**src/rtl/fb_pkg.sv**
```systemverilog
`default_nettype none
// ============================================================================
// Module      : fb_pkg
// Description : Camera frame-buffer constants, CPU read FSM state encoding
//               and read-owner tag encoding shared by the read arbiter.
// Revision    : 1.0 - initial release
// ============================================================================
package fb_pkg;

    localparam int c_CAM_SCREEN_X = 160;
    localparam int c_CAM_SCREEN_Y = 120;
    localparam int c_AW           = 15;
    localparam int c_DW           = 8;
    localparam int c_DEPTH        = c_CAM_SCREEN_X * c_CAM_SCREEN_Y;

    localparam logic [2:0] c_ST_IDLE   = 3'd0;
    localparam logic [2:0] c_ST_PEND   = 3'd1;
    localparam logic [2:0] c_ST_FLIGHT = 3'd2;
    localparam logic [2:0] c_ST_ERR    = 3'd3;
    localparam logic [2:0] c_ST_DONE   = 3'd4;

    localparam logic c_OWN_VID = 1'b0;
    localparam logic c_OWN_CPU = 1'b1;

    function automatic logic fb_addr_legal(input logic [31:0] addr, input logic [31:0] depth);
        return addr < depth;
    endfunction

endpackage
`default_nettype wire

```
**src/rtl/fb_rd_tag_pipe.sv**
```systemverilog
`default_nettype none
// ============================================================================
// Module      : fb_rd_tag_pipe
// Description : RD_LAT-deep {valid, owner} shift register that follows each
//               granted RAM read until its data appears on the read port.
// Revision    : 1.0 - initial release
// ============================================================================
module fb_rd_tag_pipe #(
    parameter int RD_LAT = 1
) (
    input  logic clk,
    input  logic rst,
    input  logic i_valid,
    input  logic i_owner,
    output logic o_valid,
    output logic o_owner
);

    logic [RD_LAT-1:0] r_valid;
    logic [RD_LAT-1:0] r_owner;

    generate
        if (RD_LAT == 1) begin : g_single
            always_ff @(posedge clk or negedge rst) begin
                if (!rst) begin
                    r_valid <= '0;
                    r_owner <= '0;
                end else begin
                    r_valid <= i_valid;
                    r_owner <= i_owner;
                end
            end
        end else begin : g_multi
            always_ff @(posedge clk or negedge rst) begin
                if (!rst) begin
                    r_valid <= '0;
                    r_owner <= '0;
                end else begin
                    r_valid <= {r_valid[RD_LAT-2:0], i_valid};
                    r_owner <= {r_owner[RD_LAT-2:0], i_owner};
                end
            end
        end
    endgenerate

    assign o_valid = r_valid[RD_LAT-1];
    assign o_owner = r_owner[RD_LAT-1];

endmodule
`default_nettype wire

```
**src/rtl/fb_read_arbiter.sv**
```systemverilog
`default_nettype none
// ============================================================================
// Module      : fb_read_arbiter
// Description : Shares the frame-buffer read port between hard real-time
//               video scan-out (always wins) and a four-phase CPU requester.
// Revision    : 1.0 - initial release
// ============================================================================
module fb_read_arbiter
    import fb_pkg::*;
#(
    parameter int AW      = c_AW,
    parameter int DW      = c_DW,
    parameter int DEPTH   = c_DEPTH,
    parameter int RD_LAT  = 1,
    parameter int TIMEOUT = 1024
) (
    input  logic          clk,
    input  logic          rst,
    input  logic          vid_req,
    input  logic [AW-1:0] vid_addr,
    output logic          vid_valid,
    output logic [DW-1:0] vid_data,
    input  logic          cpu_req,
    input  logic [AW-1:0] cpu_addr,
    output logic          cpu_ack,
    output logic [DW-1:0] cpu_data,
    output logic          cpu_err,
    output logic          cpu_timeout,
    output logic [AW-1:0] mem_addr,
    input  logic [DW-1:0] mem_data
);

    localparam int              c_WW       = $clog2(TIMEOUT + 1);
    localparam logic [c_WW-1:0] c_WAIT_MAX = c_WW'(TIMEOUT - 1);
    localparam logic [c_WW-1:0] c_WAIT_PRE = c_WW'(TIMEOUT - 2);
    localparam logic [c_WW-1:0] c_WAIT_ONE = c_WW'(1);

    logic [2:0]      r_state;
    logic [AW-1:0]   r_addr;
    logic [c_WW-1:0] r_wait;
    logic [AW-1:0]   r_last_addr;
    logic            r_vid_valid;
    logic [DW-1:0]   r_vid_data;
    logic            r_cpu_ack;
    logic [DW-1:0]   r_cpu_data;
    logic            r_cpu_err;
    logic            r_cpu_timeout;

    logic            w_vid_grant;
    logic            w_cpu_grant;
    logic            w_grant;
    logic [AW-1:0]   w_grant_addr;
    logic            w_tag_valid;
    logic            w_tag_owner;
    logic            w_tag_vid;
    logic            w_tag_cpu;
    logic            w_addr_ok;

    // Grants are masked while reset is low so mem_addr reads 0 during reset.
    assign w_vid_grant  = rst & vid_req;
    assign w_cpu_grant  = rst & ~vid_req & (r_state == c_ST_PEND);
    assign w_grant      = w_vid_grant | w_cpu_grant;
    assign w_grant_addr = w_vid_grant ? vid_addr : r_addr;
    assign mem_addr     = w_grant ? w_grant_addr : r_last_addr;
    assign w_addr_ok    = fb_addr_legal(32'(cpu_addr), 32'(DEPTH));

    fb_rd_tag_pipe #(
        .RD_LAT (RD_LAT)
    ) u_tag_pipe (
        .clk     (clk),
        .rst     (rst),
        .i_valid (w_grant),
        .i_owner (w_vid_grant ? c_OWN_VID : c_OWN_CPU),
        .o_valid (w_tag_valid),
        .o_owner (w_tag_owner)
    );

    assign w_tag_vid = w_tag_valid & (w_tag_owner == c_OWN_VID);
    assign w_tag_cpu = w_tag_valid & (w_tag_owner == c_OWN_CPU);

    always_ff @(posedge clk or negedge rst) begin
        if (!rst) begin
            r_state       <= c_ST_IDLE;
            r_addr        <= '0;
            r_wait        <= '0;
            r_last_addr   <= '0;
            r_vid_valid   <= 1'b0;
            r_vid_data    <= '0;
            r_cpu_ack     <= 1'b0;
            r_cpu_data    <= '0;
            r_cpu_err     <= 1'b0;
            r_cpu_timeout <= 1'b0;
        end else begin
            r_vid_valid   <= w_tag_vid;
            r_cpu_ack     <= 1'b0;
            r_cpu_err     <= 1'b0;
            r_cpu_timeout <= 1'b0;

            if (w_grant) begin
                r_last_addr <= w_grant_addr;
            end
            if (w_tag_vid) begin
                r_vid_data <= mem_data;
            end

            case (r_state)
                c_ST_IDLE: begin
                    if (cpu_req) begin
                        r_addr  <= cpu_addr;
                        r_wait  <= '0;
                        r_state <= w_addr_ok ? c_ST_PEND : c_ST_ERR;
                    end
                end
                c_ST_PEND: begin
                    if (w_cpu_grant) begin
                        r_wait  <= '0;
                        r_state <= c_ST_FLIGHT;
                    end else begin
                        // Saturating counter: the pulse fires exactly once per wait.
                        if (r_wait != c_WAIT_MAX) begin
                            r_wait <= r_wait + c_WAIT_ONE;
                        end
                        if (r_wait == c_WAIT_PRE) begin
                            r_cpu_timeout <= 1'b1;
                        end
                    end
                end
                c_ST_FLIGHT: begin
                    if (w_tag_cpu) begin
                        r_cpu_ack  <= 1'b1;
                        r_cpu_data <= mem_data;
                        r_state    <= c_ST_DONE;
                    end
                end
                c_ST_ERR: begin
                    r_cpu_ack  <= 1'b1;
                    r_cpu_err  <= 1'b1;
                    r_cpu_data <= '0;
                    r_state    <= c_ST_DONE;
                end
                c_ST_DONE: begin
                    if (!cpu_req) begin
                        r_state <= c_ST_IDLE;
                    end
                end
                default: begin
                    r_state <= c_ST_IDLE;
                end
            endcase
        end
    end

    assign vid_valid   = r_vid_valid;
    assign vid_data    = r_vid_data;
    assign cpu_ack     = r_cpu_ack;
    assign cpu_data    = r_cpu_data;
    assign cpu_err     = r_cpu_err;
    assign cpu_timeout = r_cpu_timeout;

endmodule
`default_nettype wire

```
**config.mk**
```make
export PLATFORM = ihp-sg13g2
export DESIGN_NAME = fb_read_arbiter
export DESIGN_NICKNAME = d
export VERILOG_FILES = /design/src/rtl/fb_pkg.sv /design/src/rtl/fb_rd_tag_pipe.sv /design/src/rtl/fb_read_arbiter.sv
export SDC_FILE = /design/constraint.sdc
export NUM_CORES = 1
export LEC_CHECK = 0
export BUFFER_PORTS_ARGS = -buffer_cell sg13g2_buf_2
export CORE_MARGIN = 20
export CORE_UTILIZATION = 44
export DETAILED_ROUTE_END_ITERATION = 6
export HOLD_SLACK_MARGIN = 0.08
export PLACE_DENSITY_LB_ADDON = 0.15
export SKIP_CTS_REPAIR_TIMING = 1
export SLEW_MARGIN = 10
export SYNTH_ARGS = -nofsm -noshare
export SYNTH_HDL_FRONTEND = slang
export SYNTH_SLANG_ARGS = --single-unit
```
**constraint.sdc**
```tcl
create_clock -name clk -period 1.3 [get_ports clk]
set_input_delay 0.13 -clock clk [delete_from_list [all_inputs] [get_ports clk]]
set_output_delay 0.13 -clock clk [all_outputs]
set_load 0.02 [all_outputs]
```
==> results of run 1 <==
==> power by group <==
group          total (mW)  internal [mW]  switching (mW)
logic                2.09           1.10           0.986
clock network        1.55          0.959           0.589
registers            4.04           3.80           0.242
total                7.68           5.86            1.82
==> critical path: stages (launching register included) <==
cell	delay (ps)
dfrbpq_2	190
nor2_2	110
a21oi_2	80
nor2b_2	130
buf_8	130
mux2_1	190
buf_8	100
==> synth_stat cells (all sizes together) <==
master  number  area share (%)
a22oi        3            0.60
inv          9            0.91
a221oi       1            0.27
dfrbpq      66              60
nand4        4            0.81
a21o         3            0.71
nor4         3            0.61
nor2        12             1.8
and2         2            0.34
nor3         4            0.94
nand2b       5            0.84
nand2       11             1.5
nand3        7             1.2
o21ai        8             1.3
nor2b       12             2.0
or2          2            0.37
and3         1            0.24
buf         10             2.1
a21oi       12             2.0
mux2        63              21
or3          1            0.24
==> final timing paths <==
| kind | from | endpoint | slack, ps |
|---|---|---|---|
| max in group asynchronous | rst | vid_data[1] | 570 |
| max | r_state[2] | mem_addr[2] | -100 |
| min | vid_addr[9] | r_last_addr[9] | 90 |
| min reg2reg | r_addr[11] | r_addr[11] | 290 |
| min in group asynchronous | rst | r_state[1] | 190 |
| max reg2reg | r_state[0] | r_addr[2] | 180 |
==> metal layers <==
metal / share of wire [%] / GRT usage [%]
Metal2: 53 / 15.2
Metal5: 0 / 0
Metal3: 46 / 10.8
Metal4: 0.50 / 0
==> final cells by class <==
cell class | count | area, um2
clock inverter | 14 | 76.2
multi-input combinational | 154 | 2000
clock buffer | 17 | 392
fill | 577 | 4500
inverter | 9 | 49.0
timing repair buffer | 132 | 1430
sequential | 66 | 3240
==> registers in the layout, indices dropped and copies added, names as in the netlist <==
name,flops
cpu_err,1
r_state,3
cpu_timeout,1
vid_valid,1
r_wait,11
u_tag_pipe.o_valid,1
u_tag_pipe.o_owner,1
cpu_ack,1
vid_data,8
r_last_addr,15
r_addr,15
cpu_data,8
==> metrics by stage <==
step           utilization [%]  TNS, ps  hold WS [ps]
5_1_grt                   61.5    -2600          81.8
6_report                  61.5    -1150          94.6
3_5_place_dp              52.7        0           281
3_3_place_gp              52.7        0           285
2_1_floorplan                -        0           227
4_1_cts                   56.7    -3100         -23.8
==> logic make-up after synthesis <==
logic type | share of synthesized area, %
AOI/OAI and AO/OA | 4.95
buffers and inverters | 3.00
DFF | 60.0
muxes | 21.2
and+or+nand+nor | 10.9
==> placed cells by master (no fill, tap or decap), types with 2 or more instances in the layout <==
master | synthesis | routed
buf_2 | 5 | 75
dfrbpq_1 | 66 | 64
mux2_1 | 63 | 63
dlygate4sd3_1 | 0 | 26
buf_1 | 2 | 25
inv_1 | 9 | 23
buf_8 | 1 | 22
a21oi_1 | 12 | 11
nor2b_1 | 12 | 11
nand2_1 | 10 | 10
nor2_1 | 10 | 10
o21ai_1 | 8 | 8
nand3_1 | 7 | 7
nand2b_1 | 5 | 5
nand4_1 | 4 | 4
nor4_1 | 3 | 3
a21o_1 | 3 | 3
a22oi_1 | 3 | 3
nor3_1 | 2 | 2
nor2_2 | 2 | 2
and2_1 | 2 | 2
nor3_2 | 2 | 2
dfrbpq_2 | 0 | 2
==> results.md, run 1 <==
* Status: finished with violations
* Failing checks: fanout limit, setup timing
* Final Setup Violations at 15
* Yosys warnings at 1
* Final Cycle Share at 108%
* Synth-to-Final Area Change at 33.3%
* Largest net degree at the start of global routing at 17
* Slew headroom at 89.0%
* IO Port Bufs at 76
* Finished Layout Cells at 392
* Clock transition at path regs at 30 ps
* Worst vdd ir at 10.1 mV
* P per Cell Area at 1070 nW/um2
* Initial antenna violation count at 0
* Post-Syn Area at 5390 um2
* Fin worst setup slack at -99.1 ps
* Sequential area share after synthesis at 60.0%
* Hold Path Cell Cnt at 3
* Starting density of the core at 46.1%
* Crit Path Category: reg2out
* Tap Cells at 0
* Clock tree from TritonCTS: built
* CTS Buffer Depth at 2
* Design Power at 7.68 mW
* CP endpoint kind: output port
* Final ANT Viol Nets at 0
* Final wirelength at 10300 um
* Slew of the pin with the lowest slew margin at 276 ps
* Post-route minimum period at 1400 ps
* CP required at 1170 ps
* Final hold vios at 0
* Detail Placement HPWL at 7610 um
* Max cap viols at 0
* Syn Nets at 281
* CTS sink cnt at 66
* RSZ-0062 raised after global routing: yes
* CTS HTree Levels at 4
* Total CTS buffers at 17
* Pre-CTS setup slack at 102 ps
* Drt wl/cell at 26.3 um
* Gr usage total at 6.39%
* Share of cells above drive strength 1 at 27.6%
* DP Cell Count at 331
* Vias at 2188
* Drt drc at 0
* Max Fanout on Critical Path at 7
* Io pins at 77
* Gpl congestion at 0.538
* Number of global-route vias before repair at 2297
* Row cnt at 28
* First-pass DRT Iterations at 4
* Metal4 WL at 52 um
* Max Freq at 715 MHz
* Root Buffer: buf_4
* Max-fanout violation count at 1
* Via-to-Cell Ratio at 5.58
* Fin nets at 422
* Min-Delay Path Class: in2reg
* Initial drt markers at 100
* Worst-Skew Late Latency at 340 ps
* Clock Skew at 9.37 ps
* Diode count at 0
* Die boundary height at 151 um
* Design area at 7190 um2
* Leakage at 339 nW
* Mapped Cells at 239
* First-pass GRT wire length at 15400 um
* Yosys reg bits at 66
* Startpoint Class: flop
* Placed cell areas at 6160 um2
* DIE AREA at 22700 um2
* Die width at 151 um
* WL Metal3 at 4760 um
* Fin. max-slew vios at 0
* Worst Path Arrival at 1270 ps
* Synth unique cells at 28
* Gr ovfl total at 0
* Mean post-synth cell area at 22.6 um2
* Core area at 11700 um2
* Worst r2r path cells at 5
* Routed Metal2 length at 5490 um
No activity file was read; power rests on OpenSTA's default activity.
==> run 2: changes to the inputs <==
--- a/config.mk
+++ b/config.mk
@@ -16,3 +16,4 @@
 export SYNTH_ARGS = -nofsm -noshare
 export SYNTH_HDL_FRONTEND = slang
 export SYNTH_SLANG_ARGS = --single-unit
+export TNS_END_PERCENT = 20
==> run 2 against run 1 <==
Net effect: the flow still finishes with violations (fanout limit, setup timing); total power down 0.53%; flip-flop and latch count stayed put; clock skew is essentially flat; critical path type unchanged.
==> results.md, run 2 (synthesis gave the netlist of run 1 again) <==
* CP required at 1170 ps (about the same)
* Final wirelength at 10300 um (about the same)
* Leakage at 340 nW (was 339 nW)
* Core area at 11700 um2 (unchanged)
* Drt drc at 0 (unchanged)
* Worst-Skew Late Latency at 330 ps (was 340 ps)
* Hold_ws at 96.0 ps (was 94.6 ps)
* Final hold vios at 0 (unchanged)
* Fin. max-slew vios at 0 (unchanged)
* Clock transition at path regs at 30 ps (about the same)
* Max Fanout on Critical Path at 7 (unchanged)
* Fin nets at 420 (was 422)
* Failing checks: fanout limit, setup timing (unchanged)
* Largest net degree at the start of global routing at 17 (unchanged)
* Die boundary height at 151 um (unchanged)
* P per Cell Area at 1070 nW/um2 (about the same)
* Gpl congestion at 0.538 (unchanged)
* CTS HTree Levels at 4 (unchanged)
* Commonest non-fill, non-tap cell in the layout: buf_2 (unchanged)
* Pre-CTS setup slack at 102 ps (unchanged)
* Total CTS buffers at 17 (unchanged)
* Root Buffer: buf_4 (unchanged)
* Gr ovfl total at 0 (unchanged)
* Tap Cells at 0 (unchanged)
* IO Port Bufs at 76 (unchanged)
* Min-Delay Path Class: in2reg (unchanged)
* Detail Placement HPWL at 7610 um (unchanged)
* Synth-to-Final Area Change at 32.8% (was 33.3%)
* Final ANT Viol Nets at 0 (unchanged)
* Top Registers: r_addr (15), r_last_addr (15), r_wait (11) (unchanged)
* RSZ-0062 raised after global routing: yes (unchanged)
* Number of global-route vias before repair at 2297 (unchanged)
* Diode count at 0 (unchanged)
* Worst vdd ir at 11.7 mV (was 10.1 mV)
* Final Cycle Share at 107% (was 108%)
* Max cap viols at 0 (unchanged)
* CP endpoint kind: output port (unchanged)
* Crit Path Category: reg2out (unchanged)
* CTS Buffer Depth at 2 (unchanged)
* Placed cell areas at 6160 um2 (unchanged)
* CTS sink cnt at 66 (unchanged)
* Metal4 WL at 89 um (was 52 um)
* Max-fanout violation count at 1 (unchanged)
* First-pass GRT wire length at 15400 um (unchanged)
* Initial drt markers at 98 (was 100)
* Max Freq at 717 MHz (was 715 MHz)
* Fin worst setup slack at -95.0 ps (was -99.1 ps)
* Post-route minimum period at 1390 ps (was 1400 ps)
* First-pass DRT Iterations at 4 (unchanged)
* Drt wl/cell at 26.4 um (was 26.3 um)
* Share of cells above drive strength 1 at 27.7% (was 27.6%)
* Via-to-Cell Ratio at 5.63 (was 5.58)
* DIE AREA at 22700 um2 (unchanged)
* Design area at 7160 um2 (was 7190 um2)
* Vias at 2196 (was 2188)
* Worst Path Arrival at 1260 ps (was 1270 ps)
* Die width at 151 um (unchanged)
* Gr usage total at 6.39% (unchanged)
* Slew headroom at 89.0% (about the same)
* Post-layout util at 61.3% (was 61.5%)
* Initial antenna violation count at 0 (unchanged)
* Routed Metal2 length at 5420 um (was 5490 um)
* Final Setup Violations at 15 (unchanged)
* Starting density of the core at 46.1% (unchanged)
* FILL cells at 578 (was 577)
* Startpoint Class: flop (unchanged)
* Row cnt at 28 (unchanged)
* Slew of the pin with the lowest slew margin at 276 ps (about the same)
* Design Power at 7.64 mW (was 7.68 mW)
* Status: finished with violations (unchanged)
* Highest routed layer: Metal4 (unchanged)
* Commonest non-fill, non-tap cells in the layout: 76 x buf_2, 64 x dfrbpq_1, 63 x mux2_1 (was 75 x buf_2, 64 x dfrbpq_1, 63 x mux2_1)
* Clock Skew at 9.08 ps (was 9.37 ps)
* Io pins at 77 (unchanged)
* Clock tree from TritonCTS: built (unchanged)
* WL Metal3 at 4800 um (was 4760 um)
==> run 2: metal layers <==
layer,track usage (%),vias up
Metal4,0,0
Metal3,10.8,15
Metal5,0,-
Metal1,-,1183
Metal2,15.2,998
==> run 2: layout make-up <==
cell class	count	area, um2	area share, %
clock inverter	14	76.2	1.06
sequential	66	3240	45.2
clock buffer	17	392	5.48
multi-input combinational	154	2000	28.0
timing repair buffer	130	1400	19.5
inverter	9	49.0	0.684
==> run 2: critical path: stages, from the launching register on <==
cell	delay, ps
dfrbpq_2	190
nor2_2	110
a21oi_2	80
nor2b_2	130
buf_8	130
mux2_1	190
buf_8	90
==> run 2: path summary, 6_finish.rpt <==
check	slack, ps	start	cells past startpoint	to
worst min register to register	290	r_addr[11]	2	r_addr[11]
max in group asynchronous	580	rst	4	vid_data[1]
worst max register to register	190	r_state[0]	5	r_addr[2]
worst min-delay path	100	vid_addr[9]	3	r_last_addr[9]
min in group asynchronous	190	rst	2	r_state[1]
worst max-delay path	-90	r_state[2]	6	mem_addr[2]
==> run 2: per-stage QoR <==
stage / std cells / TNS [ps]
global placement: 331 / 0
CTS: 362 / -3100
floorplan: 239 / 0
global route: 390 / -2610
finish: 390 / -1120
detailed placement: 331 / 0
==> run 2: where the power goes <==
part / switching (mW) / internal, mW
registers: 0.242 / 3.80
clock network: 0.589 / 0.958
logic: 0.978 / 1.07
total: 1.81 / 5.83
==> run 3: changes to the inputs <==
--- a/config.mk
+++ b/config.mk
@@ -8,6 +8,7 @@
 export BUFFER_PORTS_ARGS = -buffer_cell sg13g2_buf_2
 export CORE_MARGIN = 20
 export CORE_UTILIZATION = 44
+export CTS_BUF_LIST = sg13g2_buf_4 sg13g2_buf_8 sg13g2_buf_16
 export DETAILED_ROUTE_END_ITERATION = 6
 export HOLD_SLACK_MARGIN = 0.08
 export PLACE_DENSITY_LB_ADDON = 0.15
==> run 3 against run 2 <==
Net effect: the run still ends with fanout limit, setup timing unresolved; worst hold slack improved by 9.5 ps; fmax fell by 8.0%; setup slack got worse by 120 ps; critical endpoint unchanged; first-iteration DRC count grew 17%; global-route usage about the same; clock skew down 5.1 ps; register-to-register slack got worse by 20 ps; utilization grew 5.1 points; highest routed layer unchanged.
==> results.md, run 3 (synthesis gave the netlist of run 1 again) <==
* Final wirelength at 10700 um (was 10300 um)
* Diode count at 0 (unchanged)
* Top Registers: r_addr (15), r_last_addr (15), r_wait (11) (unchanged)
* First-pass GRT wire length at 15400 um (about the same)
* Min-Delay Path Class: in2reg (unchanged)
* Core area at 11700 um2 (unchanged)
* Drt drc at 0 (unchanged)
* Max Freq at 659 MHz (was 717 MHz)
* Slew of the pin with the lowest slew margin at 326 ps (was 276 ps)
* Initial drt markers at 115 (was 98)
* Die boundary height at 151 um (unchanged)
* Slew headroom at 87.0% (was 89.0%)
* Final hold vios at 0 (unchanged)
* Hold_ws at 105 ps (was 96.0 ps)
* CTS HTree Levels at 4 (unchanged)
* Synth-to-Final Area Change at 43.8% (was 32.8%)
* Tap Cells at 0 (unchanged)
* Final Setup Violations at 15 (unchanged)
* Clock Skew at 4.02 ps (was 9.08 ps)
* Die width at 151 um (unchanged)
* CTS sink cnt at 66 (unchanged)
* Setup crit end: mem_addr[2] (unchanged)
* Vias at 2260 (was 2196)
* Setup tns final at -2960 ps (was -1120 ps)
* Starting density of the core at 46.1% (unchanged)
* Largest net degree at the start of global routing at 17 (unchanged)
* Leakage at 322 nW (was 340 nW)
* Net Sw Frac at 22.5% (was 23.7%)
* Fin worst setup slack at -217 ps (was -95.0 ps)
* Worst-Skew Late Latency at 450 ps (was 330 ps)
* Max-fanout violation count at 1 (unchanged)
* Switch Pwr at 1.98 mW (was 1.81 mW)
* Final ANT Viol Nets at 0 (unchanged)
* CTS Buffer Depth at 2 (unchanged)
* Fin. max-slew vios at 0 (unchanged)
* Row cnt at 28 (unchanged)
* Worst vdd ir at 21.1 mV (was 11.7 mV)
* FF-to-FF End: u_tag_pipe.o_valid (was r_addr[2])
* Drt wl/cell at 26.4 um (about the same)
* Max Fanout on Critical Path at 7 (unchanged)
* Worst r2r path cells at 5 (unchanged)
* DIE AREA at 22700 um2 (unchanged)
* Io pins at 77 (unchanged)
* Status: finished with violations (unchanged)
* Crit path from: r_state[2] (unchanged)
* Via-to-Cell Ratio at 5.58 (was 5.63)
* Number of global-route vias before repair at 2290 (was 2297)
* Max cap viols at 0 (unchanged)
* Final Cycle Share at 117% (was 107%)
* Fin nets at 435 (was 420)
* Gpl congestion at 0.538 (unchanged)
* Combinational group share of total power at 23.9% (was 26.8%)
* Startpoint Class: flop (unchanged)
* Failing checks: fanout limit, setup timing (unchanged)
* CP endpoint kind: output port (unchanged)
* Placed cell areas at 6160 um2 (unchanged)
* Gr usage total at 6.37% (was 6.39%)
* Post-layout util at 66.4% (was 61.3%)
* First-pass DRT Iterations at 4 (unchanged)
* CP required at 1170 ps (about the same)
* Initial antenna violation count at 0 (unchanged)
* Commonest non-fill, non-tap cell in the layout: buf_2 (unchanged)
* Share of cells above drive strength 1 at 26.9% (was 27.7%)
* Design area at 7750 um2 (was 7160 um2)
* FF-to-FF Start: r_state[2] (was r_state[0])
* RSZ-0062 raised after global routing: yes (unchanged)
* IO Port Bufs at 76 (unchanged)
* Worst Path Arrival at 1390 ps (was 1260 ps)
* Detail Placement HPWL at 7610 um (unchanged)
* Gr ovfl total at 0 (unchanged)
* Root Buffer: buf_4 (unchanged)
* Clock power frac at 30.1% (was 20.3%)
* Crit Path Category: reg2out (unchanged)
* Register-to-register path setup slack at 170 ps (was 190 ps)
* Commonest non-fill, non-tap cells in the layout: 76 x buf_2, 64 x dfrbpq_1, 62 x mux2_1 (was 76 x buf_2, 64 x dfrbpq_1, 63 x mux2_1)
* Clock tree from TritonCTS: built (unchanged)
* Int Pwr at 6.81 mW (was 5.83 mW)
* Post-route minimum period at 1520 ps (was 1390 ps)
* P per Cell Area at 1130 nW/um2 (was 1070 nW/um2)
* Design Power at 8.79 mW (was 7.64 mW)
* Sequential Power Share at 46.0% (was 52.9%)
* Clock transition at path regs at 40 ps (was 30 ps)
* Total CTS buffers at 17 (unchanged)
==> run 3: cell count changes in the layout (fill, tap and decap cells not counted) <==
| cell | delta |
|---|---|
| buf_16 | +16 |
| buf_8 | -16 |
| dlygate4sd3_1 | +15 |
| mux2_1 | -1 |
| mux2_2 | +1 |
==> run 3: area by class of cell <==
class,instances,area (um2)
repair buffers,145,1640
multi-input cells,154,2010
clock buffers,17,740
flip-flops and latches,66,3240
inverters,9,49.0
clock inverters,14,76.2
fillers,520,3930
==> run 3: per-stage QoR <==
| step | instances | worst slack, ps |
|---|---|---|
| 2_1_floorplan | 239 | 297 |
| 3_3_place_gp | 331 | 149 |
| 3_5_place_dp | 331 | 102 |
| 4_1_cts | 362 | -369 |
| 5_1_grt | 405 | -298 |
| 6_report | 405 | -217 |
==> run 3: worst min-delay path by stage <==
stage	end	slack, ps	cells past startpoint	from
after global placement	r_wait[10]	280	2	r_wait[10]
after detailed placement	r_wait[10]	280	2	r_wait[10]
after global routing	r_wait[1]	120	5	vid_req
after CTS	vid_data[0]	-150	2	mem_data[0]
after floorplan	cpu_ack	230	0	rst
final	r_wait[8]	110	5	rst
==> run 3: per-layer routing <==
metal	global-route usage, %	wire (um)	vias up
Metal5	0	0	-
Metal4	0	100	0
Metal3	10.7	4730	17
Metal2	15.3	5880	1024
Metal1	-	-	1219
==> run 3: worst max-delay path: stages, from the launching register on <==
cell	delay [ps]
dfrbpq_2	190
nor2_2	110
a21oi_2	80
nor2b_2	130
buf_8	130
mux2_2	200
buf_8	90
==> run 3: power groups by stage <==
stage	Combinational [mW]	Sequential [mW]	Clock, mW
3_5_place_dp	1.93	4.06	0
2_1_floorplan	1.18	4.12	0
6_report	2.10	4.04	2.65
5_1_grt	2.28	4.11	2.78
4_1_cts	1.93	4.05	2.69
3_3_place_gp	1.88	4.06	0
